===== src/rtl/lgdst_ts_pkg.sv =====
// Shared constants and types for the serial MPEG-TS receive path.
package lgdst_ts_pkg;

  localparam int unsigned TS_PKT_LEN   = 188;
  localparam logic [7:0]  TS_SYNC_BYTE = 8'h47;

  typedef enum logic {HUNT, DATA} ts_state_e;

  typedef struct packed {
    logic       sop;
    logic       eop;
    logic [7:0] data;
  } ts_entry_t;

endpackage


===== src/rtl/lgdst_ts_fifo2.sv =====
// Two-entry first-word-fall-through FIFO for assembled TS bytes.
module lgdst_ts_fifo2
  import lgdst_ts_pkg::*;
(
  input  logic      clk,
  input  logic      reset,
  input  logic      wr_en_i,
  input  ts_entry_t wr_data_i,
  input  logic      rd_en_i,
  output ts_entry_t rd_data_o,
  output logic      full_o,
  output logic      empty_o
);

  ts_entry_t  mem_q [2];
  logic       wr_ptr_q, rd_ptr_q;
  logic [1:0] cnt_q;
  logic       wr_ok, rd_ok;

  always_comb begin
    full_o    = (cnt_q == 2'd2);
    empty_o   = (cnt_q == 2'd0);
    wr_ok     = wr_en_i & ~full_o;
    rd_ok     = rd_en_i & ~empty_o;
    rd_data_o = mem_q[rd_ptr_q];
  end

  always_ff @(posedge clk) begin
    if (reset) begin
      mem_q[0] <= '0;
      mem_q[1] <= '0;
      wr_ptr_q <= 1'b0;
      rd_ptr_q <= 1'b0;
      cnt_q    <= '0;
    end else begin
      if (wr_ok) begin
        mem_q[wr_ptr_q] <= wr_data_i;
        wr_ptr_q        <= ~wr_ptr_q;
      end
      if (rd_ok) rd_ptr_q <= ~rd_ptr_q;
      cnt_q <= cnt_q + {1'b0, wr_ok} - {1'b0, rd_ok};
    end
  end

endmodule


===== src/rtl/lgdst_ts_deser.sv =====
// Oversampling serial MPEG-TS deserialiser: locks to packets and emits a
// valid/ready byte stream with SOP/EOP plus error/overflow status.
module lgdst_ts_deser
  import lgdst_ts_pkg::*;
#(
  parameter int unsigned PKT_LEN     = TS_PKT_LEN,
  parameter logic [7:0]  SYNC_BYTE   = TS_SYNC_BYTE,
  parameter logic        SAMPLE_FALL = 1'b1,
  parameter logic        MSB_FIRST   = 1'b1
) (
  input  logic        clk,
  input  logic        reset,
  input  logic        ts_clk,
  input  logic        ts_valid,
  input  logic        ts_sync,
  input  logic        ts_d0,
  output logic [7:0]  out_data,
  output logic        out_sop,
  output logic        out_eop,
  output logic        out_valid,
  input  logic        out_ready,
  output logic        locked,
  output logic        sync_err,
  output logic        ovf,
  output logic [15:0] pkt_cnt,
  output logic [7:0]  err_cnt
);

  localparam int unsigned   BW        = (PKT_LEN > 2) ? $clog2(PKT_LEN) : 1;
  localparam logic [BW-1:0] LAST_BYTE = BW'(PKT_LEN - 1);

  logic [3:0]    in_s1_q, in_s2_q;  // {ts_clk, ts_valid, ts_sync, ts_d0}
  logic          clk_s3_q;
  logic          strobe, take;
  logic          tka_q, syna_q, bita_q, tkb_q, synb_q, bitb_q;
  ts_state_e     state_q, state_d;
  logic [7:0]    shift_q, shift_d, shifted;
  logic [2:0]    bit_cnt_q, bit_cnt_d;
  logic [BW-1:0] byte_cnt_q, byte_cnt_d;
  logic          locked_q, locked_d, sync_err_q, ovf_q;
  logic [15:0]   pkt_cnt_q, pkt_cnt_d;
  logic [7:0]    err_cnt_q, err_cnt_d;
  logic [8:0]    err_sum;
  logic          hunt_hit, early_sync, err_sync, err_ovf, good_pkt, to_hunt;
  logic          wr_en, fifo_full, fifo_empty;
  ts_entry_t     wr_entry, head;

  always_comb begin
    strobe = SAMPLE_FALL ? (clk_s3_q & ~in_s2_q[3]) : (~clk_s3_q & in_s2_q[3]);
    take   = strobe & in_s2_q[2];
  end

  // Two sample-pipeline stages after the edge detector fix the 4-clk
  // ts_clk-edge-to-out_valid latency.
  always_ff @(posedge clk) begin
    if (reset) begin
      in_s1_q  <= '0;
      in_s2_q  <= '0;
      clk_s3_q <= 1'b0;
      tka_q    <= 1'b0;
      syna_q   <= 1'b0;
      bita_q   <= 1'b0;
      tkb_q    <= 1'b0;
      synb_q   <= 1'b0;
      bitb_q   <= 1'b0;
    end else begin
      in_s1_q  <= {ts_clk, ts_valid, ts_sync, ts_d0};
      in_s2_q  <= in_s1_q;
      clk_s3_q <= in_s2_q[3];
      tka_q    <= take;
      syna_q   <= in_s2_q[1];
      bita_q   <= in_s2_q[0];
      tkb_q    <= tka_q;
      synb_q   <= syna_q;
      bitb_q   <= bita_q;
    end
  end

  always_ff @(posedge clk) begin
    if (reset) begin
      state_q    <= HUNT;
      shift_q    <= '0;
      bit_cnt_q  <= '0;
      byte_cnt_q <= '0;
      locked_q   <= 1'b0;
      sync_err_q <= 1'b0;
      ovf_q      <= 1'b0;
      pkt_cnt_q  <= '0;
      err_cnt_q  <= '0;
    end else begin
      state_q    <= state_d;
      shift_q    <= shift_d;
      bit_cnt_q  <= bit_cnt_d;
      byte_cnt_q <= byte_cnt_d;
      locked_q   <= locked_d;
      sync_err_q <= err_sync;
      ovf_q      <= err_ovf;
      pkt_cnt_q  <= pkt_cnt_d;
      err_cnt_q  <= err_cnt_d;
    end
  end

  always_comb begin
    state_d = state_q;
    case (state_q)
      HUNT:    if (hunt_hit) state_d = DATA;
      DATA:    if (to_hunt)  state_d = HUNT;
      default: state_d = HUNT;
    endcase
  end

  always_comb begin
    hunt_hit   = tkb_q & synb_q & (state_q == HUNT);
    early_sync = tkb_q & synb_q & (state_q == DATA) &
                 ((bit_cnt_q != '0) | (byte_cnt_q != '0));
    shifted    = MSB_FIRST ? {shift_q[6:0], bitb_q} : {bitb_q, shift_q[7:1]};
    shift_d    = shift_q;
    bit_cnt_d  = bit_cnt_q;
    byte_cnt_d = byte_cnt_q;
    err_sync   = 1'b0;
    err_ovf    = 1'b0;
    good_pkt   = 1'b0;
    to_hunt    = 1'b0;
    wr_en      = 1'b0;
    if (hunt_hit | early_sync) begin
      // A sync bit always restarts framing as bit 0 of byte 0.
      shift_d    = shifted;
      bit_cnt_d  = 3'd1;
      byte_cnt_d = '0;
      err_sync   = early_sync;
    end else if (tkb_q & (state_q == DATA)) begin
      shift_d = shifted;
      if (bit_cnt_q != 3'd7) begin
        bit_cnt_d = bit_cnt_q + 3'd1;
      end else begin
        bit_cnt_d = '0;
        if ((byte_cnt_q == '0) && (shifted != SYNC_BYTE)) begin
          err_sync = 1'b1;
          to_hunt  = 1'b1;
        end else if (fifo_full) begin
          err_ovf = 1'b1;
          to_hunt = 1'b1;
        end else begin
          wr_en = 1'b1;
          if (byte_cnt_q == LAST_BYTE) begin
            good_pkt = 1'b1;
            to_hunt  = 1'b1;
          end else begin
            byte_cnt_d = byte_cnt_q + BW'(1);
          end
        end
      end
    end

    wr_entry.sop  = (byte_cnt_q == '0);
    wr_entry.eop  = (byte_cnt_q == LAST_BYTE);
    wr_entry.data = shifted;

    locked_d = locked_q;
    if (err_sync | err_ovf) locked_d = 1'b0;
    else if (good_pkt)      locked_d = 1'b1;
    pkt_cnt_d = good_pkt ? pkt_cnt_q + 16'd1 : pkt_cnt_q;
    err_sum   = {1'b0, err_cnt_q} + {8'd0, err_sync} + {8'd0, err_ovf};
    err_cnt_d = err_sum[8] ? 8'hFF : err_sum[7:0];
  end

  lgdst_ts_fifo2 u_fifo (
    .clk       (clk),
    .reset     (reset),
    .wr_en_i   (wr_en),
    .wr_data_i (wr_entry),
    .rd_en_i   (out_ready),
    .rd_data_o (head),
    .full_o    (fifo_full),
    .empty_o   (fifo_empty)
  );

  always_comb begin
    out_data  = head.data;
    out_sop   = head.sop;
    out_eop   = head.eop;
    out_valid = ~fifo_empty;
    locked    = locked_q;
    sync_err  = sync_err_q;
    ovf       = ovf_q;
    pkt_cnt   = pkt_cnt_q;
    err_cnt   = err_cnt_q;
  end

endmodule


===== config.mk =====
export PLATFORM = ihp-sg13g2
export DESIGN_NAME = lgdst_ts_deser
export DESIGN_NICKNAME = d
export VERILOG_FILES = /design/src/rtl/lgdst_ts_pkg.sv /design/src/rtl/lgdst_ts_fifo2.sv /design/src/rtl/lgdst_ts_deser.sv
export SDC_FILE = /design/constraint.sdc
export NUM_CORES = 1
export LEC_CHECK = 0
export ABC_AREA = 1
export BUFFER_PORTS_ARGS = -buffer_cell sg13g2_buf_4
export CAP_MARGIN = 20
export CORE_UTILIZATION = 59
export DETAILED_ROUTE_END_ITERATION = 10
export GPL_TIMING_DRIVEN = 1
export HOLD_SLACK_MARGIN = 0.15
export PLACE_DENSITY_LB_ADDON = 0.15
export SLEW_MARGIN = 30
export SYNTH_ARGS = -nofsm -noshare
export SYNTH_HDL_FRONTEND = slang
export SYNTH_SLANG_ARGS = --single-unit

===== constraint.sdc =====
create_clock -name clk -period 4 [get_ports clk]
set_clock_uncertainty 0.1 [all_clocks]
set_input_delay 0.8 -clock clk [delete_from_list [all_inputs] [get_ports clk]]
set_output_delay 0.8 -clock clk [all_outputs]
set_load 0.1 [all_outputs]

## Word-level counts from Yosys, hierarchy flattened

Memories as Yosys holds them, arrays and structs flattened. A register that Yosys moved wholly into a read port is not among the register bits.
Index checks and enable logic that the tools add are counted.

| word-level totals | value |
|---|---|
| logic and storage cells | 109 |
| memories kept | 1 |
| bits in latches | 0 |
| memory bits (read-only) | 0 |
| input bits | 7 |
| output and inout port bits | 38 |
| bits in registers | 65 |
| bits in writable memories | 20 |

Memory list:

| memory | words | bits a word | read ports | clocked after memory_dff | write ports | line | text |
|---|---|---|---|---|---|---|---|
| u_fifo.mem_q | 2 | 10 | 1 | 1 | 2 | lgdst_ts_fifo2.sv:15 | `ts_entry_t mem_q [2];` |

| cells by class | value |
|---|---|
| divide/modulo/power cells | 0 |
| order comparisons | 0 |
| equal/unequal tests | 4 |
| $mul | 0 |
| add/sub/neg operators | 7 |
| mux-type cells | 44 |
| shift-type cells | 0 |
| bitwise operators | 21 |
| reductions and logical operators | 10 |

Operator list:

| cell | number |
|---|---|
| $mux 1 | 38 |
| $add 16x1->16 const B | 1 |
| $mux 7 | 2 |
| $mux 10 | 1 |
| $reduce_or 10->1 | 1 |
| $add 8x1->9 | 1 |
| $add 9x1->9 | 1 |
| $and 1x1->1 | 9 |
| $not 1->1 | 9 |
| $add 8x1->8 const B | 1 |
| $eq 8x8->1 const B | 1 |
| $logic_not 8->1 | 1 |
| $mux 8 | 1 |
| $ne 8x7->1 const B | 1 |
| $reduce_bool 8->1 | 1 |
| $reduce_and 5->1 | 1 |
| $reduce_or 2->1 | 2 |
| $add 3x1->3 const B | 1 |
| $mux 3 | 1 |
| $ne 3x3->1 const B | 1 |
| $or 1x1->1 | 3 |
| $reduce_bool 3->1 | 1 |
| $add 2x1->2 | 1 |
| $eq 2x2->1 const B | 1 |
| 5 further kinds | 5 |

## Depth between registers and ports, before layout

Gate-level depths: netlist of run 1.

| logic depth | value |
|---|---|
| depth after elaboration | 12 |
| mapped depth | 16 |
| gate-level depth less buffers | 16 |

## Modules after synthesis

Synthesis of run 1 repeated with hierarchy kept, for this count alone.

| unflattened totals | value |
|---|---|
| cells, all modules | 459 |
| area, all modules | 7255.8 um^2 |

By module, submodules not included:

| module | seq. area each (um^2) | area each (um^2) | instances | cells each |
|---|---|---|---|---|
| lgdst_ts_deser | 2988.3 | 5089.4 | 1 | 312 |
| lgdst_ts_fifo2 | 1224.7 | 2166.4 | 1 | 147 |

## Least setup slack after synthesis of run 1

Ideal clock, no wire load.

| timing path | value |
|---|---|
| path type | reg-to-output |
| from | reg (tool-made name) |
| to | out out_eop |
| data arrival time | 1.154 ns |
| path buffers | 2 |
| stages on the path, launching flop included | 5 |
| slack | 1.946 ns |
| required time | 3.100 ns |
| cell sequence | dfrbpq_1 -> buf_1 -> buf_1 -> nor2_1 -> a21oi_1 |

RTL lines:

| what | line | text |
|---|---|---|
| end: declaration | lgdst_ts_deser.sv:19 | `output logic out_eop,` |

==> flow_summary_export.csv, run 1 <==
group,metric,value,unit
outcome,outcome,"complete, but fails checks",
yosys,synth.yosys.warnings,1,
sta,worst_hold_slack,0.157,ns
worst_setup_path,cp_common_cell,"sg13g2_buf_1",
floorplan,initial_core_util,0.612,
route,routedWlPerCell,18.6,um
worst_setup_path,critical_path.cell_chain,"buf_1 > buf_1 > nor2_1 > a21oi_1 > buf_4",
worst_setup_path,ff2ff_setup_slack,1.99,ns
route,vias,2957,
sta,report.final.setup_viol,0,
sta,timing.setup.tns,0,ns
outcome,violations,"max-fanout violations",
yosys,post_synth_inst_count,430,
worst_setup_path,crit_path_max_fanout,8,
power_and_ir_drop,p_sw_frac,0.138,
hold_path,min-delay-path-class,"reg -> reg",
global_routing,vias_in_the_first_global_route,3121,
yosys,synth.distinct_cells,25,
hold_path,whs_endpoint,"tka_q$_SDFF_PP0_",
power_and_ir_drop,relative_contribution_of_the_clock_network_to_total_power,0.305,
worst_setup_path,worstSetupStartpointType,"flip-flop",
clock_network,cts_made_buffers,17,
yosys,share_of_the_yosys_chip_area_belonging_to_registers,0.597,
sta,max-slew-margin-rel,0.851,
yosys,synth-seq-cells,86,
floorplan,floorplan.core_area,0.0115,sq mm
yosys,post_synth.cell_area_avg,16.4,sq um
sta,transition_time_at_the_pin_with_the_least_slew_margin,0.373,ns
layout,filler_cell_count,513,
placement,place_congestion,0.486,
clock_network,tritoncts,"done",
power_and_ir_drop,p_switching,0.237,mW
power_and_ir_drop,cellInternalPower,1.48,mW
route,via_to_cell_ratio,4.99,
sta,timing.final.crit_share,0.547,
clock_network,clock_latency,0.33,ns
power_and_ir_drop,leakage,219,nW
yosys,synth.top_cells.by_area,"sg13g2_dfrbpq_1 (60%), sg13g2_nor2_1 (5.9%), sg13g2_nand2_1 (5.5%)",
clock_network,cts_sinks,86,
layout,final_nets,592,
layout,final_layout_size_suffix_gt1_frac,0.142,
power_and_ir_drop,seq_power_share,0.679,
floorplan,taps,0,
layout,final_area,0.00882,sq mm
worst_setup_path,startpoint_of_the_worst_slack_reg_to_reg_timing_path,"shift_q[5]$_SDFFE_PP0P_",
global_routing,globalRouteOverflowTotal,0,
layout,utilization,0.765,
sta,hold_violations,0,
worst_setup_path,worst-r2r-cell-count,14,
layout,non_filler_cells_in_the_finished_layout,593,
floorplan,chipHeight,144,um
hold_path,worstHoldStart,"in_s2_q[2]$_SDFF_PP0_",
yosys,ys_top_cells_by_count,"sg13g2_dfrbpq_1 (86), sg13g2_inv_1 (59), sg13g2_nor2_1 (57), sg13g2_nand2_1 (53), sg13g2_a21oi_1 (34)",
clock_network,clock_pin_transition_on_the_worst_setup_and_hold_timing_paths,0.03,ns
clock_network,clockRootBuffer,"sg13g2_buf_4",
sta,setup_repair_after_global_routing_missed_its_margin,"false",
yosys,cell_type_with_the_highest_aggregate_area_in_the_netlist,"sg13g2_dfrbpq_1",
power_and_ir_drop,ir_drop,3.91,mV
run,max_cap_viol_count,0,
route,drc_errors,0,
clock_network,cts_resized,0,
sta,final_max_slew_viol_count,0,
clock_network,ctsHtreeMaxLevel,4,
layout,n_antenna_cell,0,
power_and_ir_drop,combPwrFrac,0.016,
yosys,most_common_flop_cell_mapped_by_yosys,"sg13g2_dfrbpq_1",
global_routing,first_pass_grt_wire_length,18.7,mm
sta,max_fanout_violation_count,1,
yosys,yosysMostFrequentCell,"sg13g2_dfrbpq_1",
hold_path,min_delay_path_depth,2,
worst_setup_path,worst_flop_to_flop_path_endpoint,"err_cnt[3]$_SDFF_PP0_",
route,drt_iter0_drc,195,
worst_setup_path,cpMaxStageDelayCell,"sg13g2_dfrbpq_1",
global_routing,pin_count_of_the_biggest_net_entering_global_routing,17,
yosys,synth.top_cell.area_share,0.597,
floorplan,floorplan.rows,28,
placement,portBuffers,44,
floorplan,boundaryPins,45,
placement,post-dp-hpwl,8.66,mm
route,ant_nets,0,
route,detailedRoute.firstPassIterationCount,4,
worst_setup_path,criticalPathCategory,"reg -> out",
route,routed_wirelength,11.0,mm
placement,placed_cells,565,
worst_setup_path,crit_required,3.10,ns
power_and_ir_drop,power_density,195,mW/mm^2
floorplan,dieArea,0.0208,sq mm
sta,maxClockFrequency,457,MHz
global_routing,initial_antenna_violation_count,0,
sta,minimum_clock_period,2.19,ns
clock_network,clock_path_buffers,2,
yosys,synth.cell_area,0.00706,sq mm
worst_setup_path,cp.arrival,1.29,ns
worst_setup_path,critPathMaxStageDelay,0.22,ns
worst_setup_path,crit_path_capture_type,"primary output",
layout,syn_to_final_growth,25.0,%
global_routing,groute.usage.overall,0.0776,
placement,placedInstanceArea,0.00836,sq mm
floorplan,die_w,144,um
-- cell usage in the layout (no fill, tap or decap), types with 2 or more instances in the layout --
| cell type | instances |
|---|---|
| sg13g2_a21oi_2 | 2 |
| sg13g2_nor3_1 | 29 |
| sg13g2_nor4_1 | 2 |
| sg13g2_nand2_2 | 6 |
| sg13g2_o21ai_1 | 33 |
| sg13g2_nand4_1 | 4 |
| sg13g2_inv_1 | 69 |
| sg13g2_xor2_1 | 4 |
| sg13g2_nor2b_2 | 5 |
| sg13g2_buf_1 | 15 |
| sg13g2_tiehi | 86 |
| sg13g2_dfrbpq_1 | 86 |
| sg13g2_nor2_2 | 5 |
| sg13g2_nand3_1 | 7 |
| sg13g2_nor2b_1 | 19 |
| sg13g2_xnor2_1 | 5 |
| sg13g2_inv_4 | 2 |
| sg13g2_buf_8 | 16 |
| sg13g2_buf_4 | 45 |
| sg13g2_nor2_1 | 57 |
| sg13g2_and2_1 | 3 |
| sg13g2_nor4_2 | 2 |
| sg13g2_nand2_1 | 53 |
| sg13g2_a21oi_1 | 34 |
-- layer usage --
metal   track usage  vias to the layer above  wire length (um)
Metal5            0                        -                 5
Metal2        0.213                     1230              6470
Metal1            -                     1669                 -
Metal3        0.108                       56              4210
Metal4      0.00263                        2               334
-- critical path: cells and delay by family (launching register included) --
kind / cells / cell delay [ns]
AO/OA/AOI/OAI: 1 / 0.10
buffers and inverters: 3 / 0.55
AND/OR/NAND/NOR: 1 / 0.07
flip-flops: 1 / 0.22
-- cell type report --
cell class | instances | area [sq um] | area share
Inverter | 61 | 343 | 0.0389
Clock inverter | 10 | 54.4 | 0.00617
Tie cell | 86 | 624 | 0.0708
Sequential cell | 86 | 4210 | 0.478
Clock buffer | 17 | 392 | 0.0444
Multi-Input combinational cell | 273 | 2430 | 0.275
Timing Repair Buffer | 60 | 764 | 0.0866
-- cells by family after synthesis --
| kind of cell | share of synthesized area |
|---|---|
| other | 0.00103 |
| AND/OR/NAND/NOR | 0.233 |
| AO/OA/AOI/OAI | 0.0903 |
| flip-flops | 0.597 |
| XOR/XNOR | 0.0185 |
| multiplexers | 0.00257 |
| buffers and inverters | 0.0579 |
-- sequential cells by signal, indices dropped and copies added, names as in the netlist, 2 cells and up, named ones only --
register and cells:
bit_cnt_q 3, byte_cnt_q 8, err_cnt 8, in_s1_q 4, in_s2_q 4, pkt_cnt 16, shift_q 7, u_fifo.cnt_q 2
u_fifo.mem_q 20
-- stage by stage --
stage,worst slack [ns],total power [mW]
detailed placement,2.00,1.21
CTS,1.78,1.73
global route,1.67,1.77
floorplan,1.95,1.20
finish,1.81,1.72
global placement,2.10,1.21
-- worst max-delay path by stage --
stage                                  endpoint  cells past startpoint               startpoint
after detailed placement  err_cnt[3]$_SDFF_PP0_                     14  shift_q[5]$_SDFFE_PP0P_
after CTS                           out_data[0]                      5                flip-flop
final                               out_data[0]                      5                flip-flop
after global routing                out_data[0]                      5                flip-flop
after floorplan                         out_eop                      4                flip-flop
after global placement    err_cnt[3]$_SDFF_PP0_                     14  shift_q[5]$_SDFFE_PP0P_
-- timing repair --
item                      4_1_cts  5_1_grt
hold buffers                    1        0
setup buffers                   0        0
hold endpoints to repair        1        0
-- power by group through the flow --
stage	registers, mW	clock network, mW	logic (mW)
floorplan	1.18	0	0.0176
global placement	1.18	0	0.0248
detailed placement	1.18	0	0.0254
CTS	1.17	0.537	0.0260
global route	1.17	0.573	0.0319
finish	1.17	0.525	0.0276
Power figures use the tool's default switching activity.
==> run 2, diff against run 1 <==
--- a/config.mk
+++ b/config.mk
@@ -8,7 +8,7 @@
 export ABC_AREA = 1
 export BUFFER_PORTS_ARGS = -buffer_cell sg13g2_buf_4
 export CAP_MARGIN = 20
-export CORE_UTILIZATION = 59
+export CORE_UTILIZATION = 58
 export DETAILED_ROUTE_END_ITERATION = 10
 export GPL_TIMING_DRIVEN = 1
 export HOLD_SLACK_MARGIN = 0.15
==> constraint.sdc (replaced) <==
create_clock -name clk -period 2.1 [get_ports clk]
set_clock_uncertainty 0.1 [all_clocks]
set_input_delay 0.42 -clock clk [delete_from_list [all_inputs] [get_ports clk]]
set_output_delay 0.42 -clock clk [all_outputs]
set_load 0.1 [all_outputs]
==> run 2 against run 1 <==
  * The flow still finishes with violations (max-fanout violations)
  * First-iteration DRC count shrank 28%
  * Global-route usage is 0.30 points lower
  * Wire length down 3.6%
  * Cell count grew 1.0%
  * Clock power rose by 90%
  * Setup slack got worse by 1.6 ns
  * Cell area rose by 0.80%
  * Die area is 1.3% higher
  * Power is 90% higher
  * Critical endpoint is now err_cnt[5]$_SDFF_PP0_
  * Highest routed layer is now Metal4
==> flow_summary_export.csv, run 2 (synthesis results as in run 1) <==
group,metric,value,unit
outcome,outcome,"complete, but fails checks",
outcome,violations,"max-fanout violations",
worst_setup_path,cp.arrival,2.04,ns
placement,placed_cells,568,
placement,post-dp-hpwl,8.57,mm
clock_network,clock_path_buffers,2,
worst_setup_path,crit_path_capture_type,"flip-flop",
clock_network,postCtsSetupBuffers,0,
power_and_ir_drop,power_density,369,mW/mm^2
sta,hold_violations,0,
sta,max-slew-margin-rel,0.841,
clock_network,cts_resized,0,
worst_setup_path,worstSetupStartpointType,"flip-flop",
route,ant_nets,0,
global_routing,vias_in_the_first_global_route,3081,
floorplan,taps,0,
sta,worst_hold_slack,0.158,ns
global_routing,first_pass_grt_wire_length,18.0,mm
worst_setup_path,crit_required,2.20,ns
route,via_to_cell_ratio,4.98,
clock_network,cts_made_buffers,17,
floorplan,initial_core_util,0.607,
layout,most-common-layout-cells,"sg13g2_dfrbpq_1 (86), sg13g2_tiehi (86), sg13g2_inv_1 (69), sg13g2_nor2_1 (57), sg13g2_nand2_1 (53)",
route,metal3RoutedLength,4.34,mm
power_and_ir_drop,leakage,226,nW
floorplan,die_w,145,um
sta,max_fanout_violation_count,1,
clock_network,clockRootBuffer,"sg13g2_buf_4",
worst_setup_path,crit_path_max_fanout,6,
global_routing,pin_count_of_the_biggest_net_entering_global_routing,17,
layout,largest_reg_flops,20,
route,metal4_wirelength,229,um
layout,final_nets,598,
clock_network,tritoncts,"done",
sta,timing.setup.tns,0,ns
placement,placedInstanceArea,0.00838,sq mm
layout,final_layout_size_suffix_gt1_frac,0.140,
clock_network,clock_latency,0.34,ns
route,drc_errors,0,
route,vias,2981,
floorplan,floorplan.rows,28,
layout,syn_to_final_growth,26.0,%
floorplan,floorplan.core_area,0.0116,sq mm
worst_setup_path,criticalPathCategory,"reg -> reg",
route,routedWlPerCell,17.7,um
sta,final_max_slew_viol_count,0,
clock_network,ctsHtreeMaxLevel,4,
run,max_cap_viol_count,0,
layout,non_filler_cells_in_the_finished_layout,599,
floorplan,dieArea,0.0211,sq mm
route,drt_iter0_drc,140,
worst_setup_path,worst-r2r-cell-count,12,
clock_network,cts_sinks,86,
sta,minimum_clock_period,1.94,ns
clock_network,cts.hold.buffers_added,4,
layout,largest-register,"u_fifo.mem_q",
floorplan,boundaryPins,45,
hold_path,min_delay_path_depth,1,
sta,transition_time_at_the_pin_with_the_least_slew_margin,0.398,ns
layout,final_area,0.00889,sq mm
worst_setup_path,cpMaxStageDelayCell,"sg13g2_nand3_1",
route,detailedRoute.firstPassIterationCount,4,
placement,portBuffers,44,
worst_setup_path,critical_path.cell_chain,"nand2_2 > nor2b_2 > nand2_2 > nor2b_2 > nand3_1 > nor2_2 > a21oi_2 > nor3_2 > nand3_1 > nor2b_2 > nand3_1 > a21oi_1",
global_routing,initial_antenna_violation_count,0,
sta,timing.final.crit_share,0.922,
sta,report.final.setup_viol,0,
hold_path,min-delay-path-class,"reg -> reg",
sta,setup_repair_after_global_routing_missed_its_margin,"false",
clock_network,clock_pin_transition_on_the_worst_setup_and_hold_timing_paths,0.04,ns
layout,n_antenna_cell,0,
global_routing,globalRouteOverflowTotal,0,
global_routing,groute.usage.overall,0.0746,
placement,place_congestion,0.487,
route,wl_metal2,6.04,mm
route,routed_wirelength,10.6,mm
power_and_ir_drop,ir_drop,5.96,mV
layout,filler_cell_count,501,
worst_setup_path,critPathMaxStageDelay,0.23,ns
floorplan,chipHeight,145,um
sta,maxClockFrequency,516,MHz
-- run 2: changes by cell type in the layout (fill, tap and decap cells not counted) --
cell / previous run / this run
sg13g2_buf_1: 15 / 18
sg13g2_dlygate4sd3_1: 1 / 4
-- run 2: power by group --
group	switching [mW]	total, mW	internal (mW)
Sequential	0.00146	2.22	2.22
Combinational	0.0387	0.0566	0.0178
Clock	0.406	0.995	0.589
-- run 2: worst paths after layout --
kind | from | end | slack [ns]
setup reg to reg | state_q$_SDFF_PP0_ | err_cnt[5]$_SDFF_PP0_ | 0.16
hold reg to reg | in_s1_q[2]$_SDFF_PP0_ | in_s2_q[2]$_SDFF_PP0_ | 0.16
hold / removal | in_s1_q[2]$_SDFF_PP0_ | in_s2_q[2]$_SDFF_PP0_ | 0.16
setup / recovery | state_q$_SDFF_PP0_ | err_cnt[5]$_SDFF_PP0_ | 0.16
-- run 2: area by class of cell --
| class | instances | area, sq um | area share |
|---|---|---|---|
| clock buffer | 17 | 392 | 0.0441 |
| multi-input combinational | 273 | 2430 | 0.273 |
| tie | 86 | 624 | 0.0702 |
| clock inverter | 10 | 54.4 | 0.00612 |
| inverter | 61 | 343 | 0.0386 |
| sequential | 86 | 4210 | 0.474 |
| timing repair buffer | 66 | 835 | 0.0939 |
-- run 2: metal layers --
| metal | vias up | global-route usage | part of all wire |
|---|---|---|---|
| Metal1 | 1690 | - | - |
| Metal2 | 1247 | 0.208 | 0.57 |
| Metal3 | 44 | 0.104 | 0.41 |
| Metal4 | 0 | 0 | 0.022 |
| Metal5 | - | 0 | 0 |
-- run 2: through the flow --
stage / utilization / power [mW] / worst slack, ns
global route: 0.764 / 3.37 / 0.000611
finish: 0.764 / 3.28 / 0.163
global placement: 0.720 / 2.30 / 0.280
CTS: 0.764 / 3.30 / 0.153
floorplan: - / 2.28 / 0.355
detailed placement: 0.720 / 2.30 / 0.165
-- run 2: worst max-delay path: cells and delay by family (launching register included) --
family	cells	cell delay, ns
AOI/OAI and AO/OA	2	0.18
and+or+nand+nor	10	1.30
DFF	1	0.21
==> run 3, diff against run 2 <==
--- a/config.mk
+++ b/config.mk
@@ -6,10 +6,10 @@
 export NUM_CORES = 1
 export LEC_CHECK = 0
 export ABC_AREA = 1
-export BUFFER_PORTS_ARGS = -buffer_cell sg13g2_buf_4
 export CAP_MARGIN = 20
-export CORE_UTILIZATION = 58
+export CORE_UTILIZATION = 59
 export DETAILED_ROUTE_END_ITERATION = 10
+export DONT_BUFFER_PORTS = 1
 export GPL_TIMING_DRIVEN = 1
 export HOLD_SLACK_MARGIN = 0.15
 export PLACE_DENSITY_LB_ADDON = 0.15
==> run 3 against run 2 <==
  * The flow still finishes with violations (max-fanout violations)
  * Wire length rose by 4.3%
  * Clock power barely moved
  * Count of clock-buffer cells in the layout is the same
  * Register-to-register slack better by 0.03 ns
  * Fmax grew 1.8%
  * Cell area fell by 3.9%
  * Core utilization fell by 2.3 points
  * Sequential cell count is the same
  * Critical path type unchanged
==> flow_summary_export.csv, run 3 (synthesis results as in run 1) <==
group,metric,value,unit
clock_network,cts_sinks,86,
worst_setup_path,worstSetupStartpointType,"flip-flop",
placement,place_congestion,0.483,
layout,filler_cell_count,532,
route,ant_nets,0,
global_routing,initial_antenna_violation_count,0,
layout,total_area_of_multi_input_combinational_cells,0.00245,sq mm
worst_setup_path,ff2ff_setup_slack,0.20,ns
hold_path,whs_endpoint,"tka_q$_SDFF_PP0_",
outcome,outcome,"complete, but fails checks",
sta,max-slew-margin-rel,0.804,
worst_setup_path,cp.arrival,2.01,ns
route,routed_wirelength,11.1,mm
floorplan,dieArea,0.0208,sq mm
floorplan,floorplan.rows,28,
layout,n_antenna_cell,0,
clock_network,clock_latency,0.34,ns
layout,layout.area.seq,0.00421,sq mm
worst_setup_path,startpoint_of_the_worst_slack_reg_to_reg_timing_path,"state_q$_SDFF_PP0_",
floorplan,boundaryPins,45,
run,max_cap_viol_count,0,
route,metal3RoutedLength,4.39,mm
route,routedWlPerCell,18.9,um
clock_network,clockRootBuffer,"sg13g2_buf_4",
floorplan,floorplan.core_area,0.0115,sq mm
placement,post-dp-hpwl,8.30,mm
global_routing,first_pass_grt_wire_length,18.3,mm
hold_path,min-delay-path-class,"reg -> reg",
power_and_ir_drop,leakage,228,nW
route,wl_metal2,6.50,mm
layout,largest_reg_flops,20,
global_routing,pin_count_of_the_biggest_net_entering_global_routing,45,
route,drt_iter0_drc,131,
sta,timing.setup.tns,0,ns
power_and_ir_drop,power_density,384,mW/mm^2
worst_setup_path,worst_flop_to_flop_path_endpoint,"err_cnt[0]$_SDFF_PP0_",
power_and_ir_drop,ir_drop,6.01,mV
floorplan,chipHeight,144,um
route,metal4_wirelength,181,um
layout,final_nets,586,
route,drc_errors,0,
sta,setup_repair_after_global_routing_missed_its_margin,"false",
power_and_ir_drop,post-layout-total-power,3.28,mW
floorplan,initial_core_util,0.612,
clock_network,tritoncts,"done",
route,via_to_cell_ratio,5.02,
clock_network,clock_path_buffers,2,
worst_setup_path,crit_required,2.21,ns
route,vias,2947,
global_routing,vias_in_the_first_global_route,3036,
placement,portBuffers,0,
sta,final_max_slew_viol_count,0,
hold_path,min_delay_path_depth,1,
sta,maxClockFrequency,526,MHz
layout,final_layout_size_suffix_gt1_frac,0.0852,
clock_network,ctsHtreeMaxLevel,4,
outcome,violations,"max-fanout violations",
floorplan,taps,0,
global_routing,groute.usage.overall,0.0763,
hold_path,worstHoldStart,"in_s2_q[3]$_SDFF_PP0_",
route,detailedRoute.firstPassIterationCount,4,
worst_setup_path,crit_path_capture_type,"flip-flop",
worst_setup_path,crit_path_max_fanout,5,
sta,transition_time_at_the_pin_with_the_least_slew_margin,0.491,ns
clock_network,clock_pin_transition_on_the_worst_setup_and_hold_timing_paths,0.03,ns
layout,most-common-layout-cells,"sg13g2_dfrbpq_1 (86), sg13g2_tiehi (86), sg13g2_inv_1 (69), sg13g2_nor2_1 (57), sg13g2_nand2_1 (53)",
sta,hold_violations,0,
global_routing,globalRouteOverflowTotal,0,
sta,report.final.setup_viol,0,
sta,timing.final.crit_share,0.906,
layout,largest-register,"u_fifo.mem_q",
layout,syn_to_final_growth,21.1,%
clock_network,cts_made_buffers,17,
floorplan,die_w,144,um
sta,max_fanout_violation_count,1,
worst_setup_path,worst-r2r-cell-count,14,
sta,minimum_clock_period,1.90,ns
worst_setup_path,criticalPathCategory,"reg -> reg",
==> run 3: changes by cell type in the layout (fill, tap and decap cells not counted) <==
cell	change
sg13g2_buf_4	-42
sg13g2_buf_1	+22
sg13g2_buf_2	+6
sg13g2_dlygate4sd3_1	+2
sg13g2_nor3_1	-1
sg13g2_nor3_2	+1
sg13g2_nor4_1	-1
sg13g2_nor4_2	+1
==> run 3: layout make-up <==
| type | count | share of cell area |
|---|---|---|
| Sequential cell | 86 | 0.493 |
| Timing Repair Buffer | 54 | 0.0552 |
| Multi-Input combinational cell | 273 | 0.286 |
| Clock inverter | 10 | 0.00637 |
| Clock buffer | 17 | 0.0459 |
| Inverter | 61 | 0.0401 |
| Tie cell | 86 | 0.0731 |
==> run 3: timing repair <==
| action | in CTS | in global routing |
|---|---|---|
| hold buffers | 6 | 0 |
| setup buffers | 0 | 2 |
| endpoints found under the hold margin | 44 | 0 |
| setup endpoints to repair | 0 | 8 |
| gates resized for setup | 0 | 2 |
==> run 3: worst max path at each step <==
stage,startpoint,slack (ns),endpoint,cells after the start
2_1_floorplan,pkt_cnt[2]$_SDFFE_PP0P_,0.35,pkt_cnt[15]$_SDFFE_PP0P_,10
3_3_place_gp,byte_cnt_q[5]$_SDFFE_PP0P_,0.27,err_cnt[0]$_SDFF_PP0_,13
3_5_place_dp,state_q$_SDFF_PP0_,0.16,err_cnt[3]$_SDFF_PP0_,12
4_1_cts,state_q$_SDFF_PP0_,0.12,err_cnt[3]$_SDFF_PP0_,12
5_1_grt,byte_cnt_q[1]$_SDFFE_PP0P_,0.008,pkt_cnt[13]$_SDFFE_PP0P_,13
6_report,state_q$_SDFF_PP0_,0.20,err_cnt[0]$_SDFF_PP0_,14
==> run 3: report_power, final <==
group	total [mW]	switching, mW	internal, mW
Combinational	0.0529	0.0383	0.0146
Sequential	2.22	0.00150	2.22
Clock	1.00	0.414	0.589
==> run 3: routing by layer <==
metal   track usage  share of wire
Metal5            0              0
Metal4            0          0.016
Metal3        0.113           0.40
Metal2        0.204           0.59
==> run 3: stage by stage <==
step,hold slack (ns),cell area (sq um),util,cells,setup WS (ns)
after global routing,0.156,8540,0.741,587,0.00752
after detailed placement,0.151,7900,0.685,545,0.157
after global placement,0.137,7900,0.685,545,0.270
final,0.151,8540,0.741,587,0.198
after floorplan,0.131,7670,-,515,0.355
after CTS,0.154,8450,0.732,578,0.117
==> run 3: critical path, cell delays in order (launching register included) <==
cell and delay, ns:
sg13g2_dfrbpq_1 0.23, sg13g2_nand2_2 0.10, sg13g2_nor2b_2 0.09, sg13g2_nand2_2 0.07, sg13g2_nor2b_2 0.12, sg13g2_nand3_1 0.12, sg13g2_buf_4 0.11, sg13g2_nor2_2 0.06
sg13g2_a21oi_2 0.05, sg13g2_nor3_2 0.14, sg13g2_nand3_1 0.17, sg13g2_nor2b_2 0.11, sg13g2_nand3_1 0.11, sg13g2_buf_4 0.13, sg13g2_a21oi_1 0.07
